`src/rtl/pipeline_ctrl.sv`:
```
// Load/flush sequencer for the five-stage pipeline: freeze on memory busy, flush on redirect, bubble on load-use.
// Optional performance counters are enabled with `define PIPE_CTRL_PERF_EN.
module pipeline_ctrl (
   input  logic        clk,
   input  logic        rst,
   input  logic        imem_busy,
   input  logic        dmem_busy,
   input  logic        idex_mem_read,
   input  logic [4:0]  idex_rd,
   input  logic [4:0]  ifid_rs1,
   input  logic [4:0]  ifid_rs2,
   input  logic        ex_br_taken,
   output logic        pc_load,
   output logic        ifid_load,
   output logic        idex_load,
   output logic        exmem_load,
   output logic        memwb_load,
   output logic        ifid_rst,
   output logic        idex_rst,
   output logic        exmem_rst,
   output logic        memwb_rst,
   output logic        freeze
`ifdef PIPE_CTRL_PERF_EN
   ,
   output logic [31:0] freeze_cycles,
   output logic [31:0] bubble_count,
   output logic [31:0] flush_count
`endif
);

   typedef enum logic [1:0] {INIT, RUN, FREEZE} state_t;

   state_t state, state_nxt;
   logic   pending_flush, pending_flush_nxt;
   logic   f_cond, b_cond, l_cond;
   logic   bubble_ins, flush_app;

   assign f_cond = imem_busy | dmem_busy;
   assign b_cond = ex_br_taken | pending_flush;
   assign l_cond = idex_mem_read & (idex_rd != 5'd0) &
                   ((idex_rd == ifid_rs1) | (idex_rd == ifid_rs2));

   always_ff @(posedge clk or negedge rst) begin
      if (!rst) begin
         state         <= INIT;
         pending_flush <= 1'b0;
      end else begin
         state         <= state_nxt;
         pending_flush <= pending_flush_nxt;
      end
   end

   always_comb begin
      state_nxt         = state;
      pending_flush_nxt = pending_flush;
      pc_load           = 1'b0;
      ifid_load         = 1'b0;
      idex_load         = 1'b0;
      exmem_load        = 1'b0;
      memwb_load        = 1'b0;
      ifid_rst          = 1'b0;
      idex_rst          = 1'b0;
      exmem_rst         = 1'b0;
      memwb_rst         = 1'b0;
      freeze            = 1'b0;
      bubble_ins        = 1'b0;
      flush_app         = 1'b0;
      case (state)
         INIT: begin
            ifid_rst          = 1'b1;
            idex_rst          = 1'b1;
            exmem_rst         = 1'b1;
            memwb_rst         = 1'b1;
            state_nxt         = RUN;
            pending_flush_nxt = 1'b0;
         end
         default: begin
            if (f_cond) begin
               // A redirect seen while held is remembered and applied on release.
               freeze    = 1'b1;
               state_nxt = FREEZE;
               if (ex_br_taken)
                  pending_flush_nxt = 1'b1;
            end else begin
               state_nxt         = RUN;
               pending_flush_nxt = 1'b0;
               if (b_cond) begin
                  pc_load    = 1'b1;
                  ifid_load  = 1'b1;
                  idex_load  = 1'b1;
                  exmem_load = 1'b1;
                  memwb_load = 1'b1;
                  ifid_rst   = 1'b1;
                  idex_rst   = 1'b1;
                  flush_app  = 1'b1;
               end else if (l_cond) begin
                  // Hold PC and IF/ID, drop a NOP into ID/EX, let the back end drain.
                  idex_load  = 1'b1;
                  exmem_load = 1'b1;
                  memwb_load = 1'b1;
                  idex_rst   = 1'b1;
                  bubble_ins = 1'b1;
               end else begin
                  pc_load    = 1'b1;
                  ifid_load  = 1'b1;
                  idex_load  = 1'b1;
                  exmem_load = 1'b1;
                  memwb_load = 1'b1;
               end
            end
         end
      endcase
   end

`ifdef PIPE_CTRL_PERF_EN
   function automatic logic [31:0] sat_inc(input logic [31:0] v);
      return (v == 32'hFFFF_FFFF) ? v : v + 32'd1;
   endfunction

   always_ff @(posedge clk or negedge rst) begin
      if (!rst) begin
         freeze_cycles <= 32'd0;
         bubble_count  <= 32'd0;
         flush_count   <= 32'd0;
      end else begin
         if (freeze)
            freeze_cycles <= sat_inc(freeze_cycles);
         if (bubble_ins)
            bubble_count <= sat_inc(bubble_count);
         if (flush_app)
            flush_count <= sat_inc(flush_count);
      end
   end
`else
   logic unused_perf;
   assign unused_perf = bubble_ins ^ flush_app;
`endif

endmodule
```
`config.mk`:
```
export PLATFORM = ihp-sg13g2
export DESIGN_NAME = pipeline_ctrl
export DESIGN_NICKNAME = d
export VERILOG_FILES = /design/src/rtl/pipeline_ctrl.sv
export SDC_FILE = /design/constraint.sdc
export NUM_CORES = 1
export LEC_CHECK = 0
export BUFFER_PORTS_ARGS = -buffer_cell sg13g2_buf_2
export CAP_MARGIN = 0
export CORE_AREA = 20 20 83 86
export DETAILED_ROUTE_END_ITERATION = 10
export DIE_AREA = 0 0 103 106
export PLACE_DENSITY_LB_ADDON = 0.1
export SLEW_MARGIN = 20
export SYNTH_ARGS = -nofsm -noshare
export SYNTH_HDL_FRONTEND = slang
export SYNTH_SLANG_ARGS = --single-unit
export TNS_END_PERCENT = 5
```
`constraint.sdc`:
```
create_clock -name clk -period 0.8 [get_ports clk]
set_input_delay 0 -clock clk [delete_from_list [all_inputs] [get_ports clk]]
set_output_delay 0 -clock clk [all_outputs]
set_load 0.02 [all_outputs]
```
=== Yosys cells after proc, flatten, opt, wreduce, memory -nomap -nowiden ===
Cells that the tools add are included.

* Eq/ne operators: 3
* Multiplexer cells: 21
* Bitwise gates (word level): 5
* Reduce and logical (&&, ||, !) cells: 2

{| class="wikitable"
|+ Operators by type and width
! kind !! number
|-
| two-way mux 1 bit || 19
|-
| equality test 5 bit || 2
|-
| nonzero test 5 bit || 1
|-
| two-way mux 2 bit || 2
|-
| != test 3 x 2 -> 1 bit, second input constant || 1
|-
| OR 1 bit || 3
|-
| AND 1 bit || 2
|-
| zero test 2 bit || 1
|}

* Logic and storage cells: 33
* Output and inout port bits: 10
* Register bits: 3
* Input port bits: 21

=== Depth between registers and ports, before layout ===
* Depth after elaboration: 7
* Gate-level depth with buffers: 6

=== Worst setup path before layout ===
Ideal clock, no wire load.

* Path type: flip-flop to output port
* From: register state[0]
* To: output port pc_load
* Buffers on the path: 1
* Arrival: 908 ps
* Slack: -108 ps
* Stages on the path, launching flop included: 5
* Cells stage by stage: dfrbpq_1 -> nor2_1 -> nor2b_1 -> nor2b_1 -> buf_1

* Word-level cells in the longest chain between the ends: 2

{| class="wikitable"
|+ RTL lines
! what !! line !! text
|-
| start: declaration || 33 || <nowiki>state_t state, state_nxt;</nowiki>
|-
| start signal: assignment || 48 || <nowiki>state <= state_nxt;</nowiki>
|-
| zero test 2 bit || -- ||
|-
| two-way mux 1 bit || -- ||
|-
| end: declaration || 13 || <nowiki>output logic pc_load,</nowiki>
|}

Every way passes these cells.

=== Worst setup path after layout ===
* From: input port idex_rd[0]
* To: output port pc_load

* Word-level cells in the longest chain between the ends: 7
* Elaborated cells on any way between the ends: 10
* Classes of those cells: 2 x eq/ne; 4 x mux; 3 x bitwise; 1 x reduce/logical

{| class="wikitable"
|+ RTL lines
! what !! line !! text
|-
| start: declaration || 9 || <nowiki>input logic [4:0] idex_rd,</nowiki>
|-
| equality test 5 bit / nonzero test 5 bit (equally long branches) || 41, 40 ||
|-
| OR 1 bit / AND 1 bit (equally long branches) || 41, 40 ||
|-
| AND 1 bit * || 40 || <nowiki>assign l_cond = idex_mem_read & (idex_rd != 5'd0) &</nowiki>
|-
| two-way mux 1 bit * || 96 || <nowiki>end else if (l_cond) begin</nowiki>
|-
| two-way mux 1 bit * || 87 || <nowiki>if (b_cond) begin</nowiki>
|-
| two-way mux 1 bit * || 78 || <nowiki>if (f_cond) begin</nowiki>
|-
| two-way mux 1 bit * || 68 || <nowiki>case (state)</nowiki>
|}

Mark *: on every way between the ends. The rest lies on a longest branch, timed or not.

==> results.md <==
* Distinct cells, synth at 12
* Core area at 0.003774 sq mm
* Detailed Route Iter0 Violations at 3
* Critical Path Max Stage Delay at 190 ps
* Vias in the first global route at 392
* Die X at 103 um
* Status: finished clean
* Crit-path cells: buf_2 -> xor2_1 -> nor3_2 -> a22oi_1 -> nor4_1 -> nor2b_2 -> buf_2
* Synth area leader: dfrbpq_1
* Hpwl dp at 1572 um
* Max-fanout violation count at 0
* Tap Count at 0
* Maximum vdd drop at 1.380 mV
* Number of synthesis warnings at 1
* Per-cell routed wire length at 25.10 um
* GRT Util Overall at 0.02437
* DRC at 0
* Clock tree from TritonCTS: done
* Setup Viol. Count Final at 0
* Peak Freq at 1.329 GHz
* Metal2 WL at 834 um
* Metal3 Routed Length at 923 um
* Final Hold Fails at 0
* Multi-input logic area at 348.4 sq um
* Most frequent cells in the layout: 34 x buf_2, 10 x xor2_1, 5 x nor2_1, 3 x nor2_2, 3 x nor2b_2
* Flop pwr share at 0.414
* Root Driver: buf_2
* Unrepaired setup endpoints after global routing: true
* Seq cells post-synth at 3
* Largest net degree at the start of global routing at 5
* Synth top area cells: dfrbpq_1 29%, xor2_1 29%, nor2_1 11%
* Clock Latency Late Sink at 130 ps
* Dpl cells at 64
* Cell Area, Synth at 508.0 sq um
* Crit. End Element: output port
* Htree depth at 1
* # rows at 16
* Relative slew slack at 0.9280
* Commonest non-fill, non-tap cell in the layout: buf_2
* Crit path launch type: input pin
* Die Y-Extent at 106 um
* First-pass DRT Iterations at 2
* Pleak at 186.0 nW
* Initial Utilization at 0.1346
* Worst path slowest cell: nor4_1
* Final core utilization at 0.2202
* Fill cells at 284
* P_sw at 165.5 uW
* R2R Setup Slk at 240 ps
* Via count at 323
* # IOs at 31
* Max cap viols at 0
* Total Nets Final at 92
* Arrival time at the worst endpoint at 750 ps
* Initial antenna violation count at 0
* Share of post-route cells with drive strength above 1 at 0.6143
* Slew @ Worst Pin at 180.5 ps
* GR Overflow Total at 0
* Metal4 routed WL at 0 um
* Number of hold buffers added after cts at 0
* Period utilisation layout at 0.9403
* Fin. max-slew vios at 0
* Sequential-to-total area share from yosys stat at 0.2893
* Drt total wl at 1757 um
* Avg Inst Size Synth at 13.73 sq um
* Clock power frac at 0.217
* CP required at 800 ps
* PortBufs at 30
* Power per standard cell area at 691.5 mW/mm^2
* Post-route ant nets at 0
* Final non-filler cell total at 70
* Vias/cell at 4.614
* Mapped Cells at 37
* Die area at 0.01092 sq mm
* Setup CP Type: input pin to output port
* Crit Path Max Fanout at 3
* Most used cell, CP: buf_2
* Clk buf depth at 2
* Routability cong. at 0.5960
* Final setup skew at 0.3790 ps
* Seq. cell area at 148.8 sq um
* Ant. Diodes at 0
* P&R area growth vs syn at 63.57%
* Final worst path period need at 752.2 ps
* Syn nets at 58
* CTS sink cnt at 3
* Sw Share at 0.2881
* Worst hold-check path type: input pin to async pin
* First-pass GRT wire length at 2649 um
* Combinational share of power at 0.369
* Top cell type's share of synthesized area at 0.2893
* CTS buffer count at 3
* Clk pin slew, worst setup/hold paths at 30 ps
* Pint at 408.9 uW
[stage by stage]
step	hold WS, ps	worst slack [ps]	setup TNS [ps]	cell area (sq um)	total power, mW
after floorplan	97.01	-32.69	-49.96	515.3	0.3431
after global placement	189.9	48.06	0	765.7	0.4420
after detailed placement	186.3	33.60	0	765.7	0.4386
after CTS	43.74	-0.7647	-0.7812	798.3	0.5674
after global routing	42.00	-33.65	-78.04	831.0	0.6177
final	47.06	47.80	0	831.0	0.5746
[flip-flops by register name, indices dropped and copies added (netlist names)]
name / flops
state: 2
pending_flush: 1
[routing by layer]
layer | vias to the layer above | share of wire | track usage
Metal4 | 0 | 0 | 0
Metal2 | 139 | 0.47 | 0.05057
Metal3 | 0 | 0.53 | 0.04707
Metal1 | 184 | - | -
Metal5 | - | 0 | 0
[power by group through the flow]
| stage | clock [mW] | combinational (mW) | sequential [mW] |
|---|---|---|---|
| floorplan | 0 | 0.110 | 0.233 |
| global placement | 0 | 0.206 | 0.236 |
| detailed placement | 0 | 0.203 | 0.235 |
| CTS | 0.130 | 0.204 | 0.234 |
| global route | 0.143 | 0.234 | 0.240 |
| finish | 0.125 | 0.212 | 0.238 |
[cell families after synthesis]
group / Yosys count / share of synthesized area
xor+xnor: 10 / 0.2857
simple gates: 16 / 0.3000
flops: 3 / 0.2893
compound gates: 3 / 0.05707
buf+inv: 5 / 0.06786
[Yosys cell counts, drive strengths merged]
cell type  count
inv            1
nor4           1
o21ai          2
nor3           2
xor2          10
or4            1
nor2b          3
nor2           8
and2           1
a22oi          1
dfrbpq         3
buf            4
[final cells by class]
| type | instances | share of cell area |
|---|---|---|
| clock buffer | 3 | 0.03275 |
| clock inverter | 1 | 0.006550 |
| inverter | 1 | 0.006550 |
| multi-input combinational | 29 | 0.4192 |
| sequential | 3 | 0.1790 |
| timing repair buffer | 33 | 0.3559 |
[critical path, delay by kind of cell]
kind / cells / cell delay [ps]
compound gates: 1 / 100
xor+xnor: 1 / 120
buf+inv: 2 / 170
simple gates: 3 / 350
[timing repair]
action | 4_1_cts | 5_1_grt
resized for setup | 0 | 6
setup buffers | 0 | 2
setup endpoints to repair | 2 | 4
gates cloned | 0 | 0
[path summary, 6_finish.rpt]
| kind | from | endpoint | cells after the start |
|---|---|---|---|
| setup / recovery | idex_rd[0] | pc_load | 7 |
| hold / removal | rst | pending_flush | 1 |
| setup reg to reg | state[0] | pending_flush | 4 |
| hold reg to reg | pending_flush | pending_flush | 2 |
| max in group asynchronous | rst | state[0] | 1 |
| min in group clk | ex_br_taken | pending_flush | 3 |
Power figures use the tool's default switching activity.
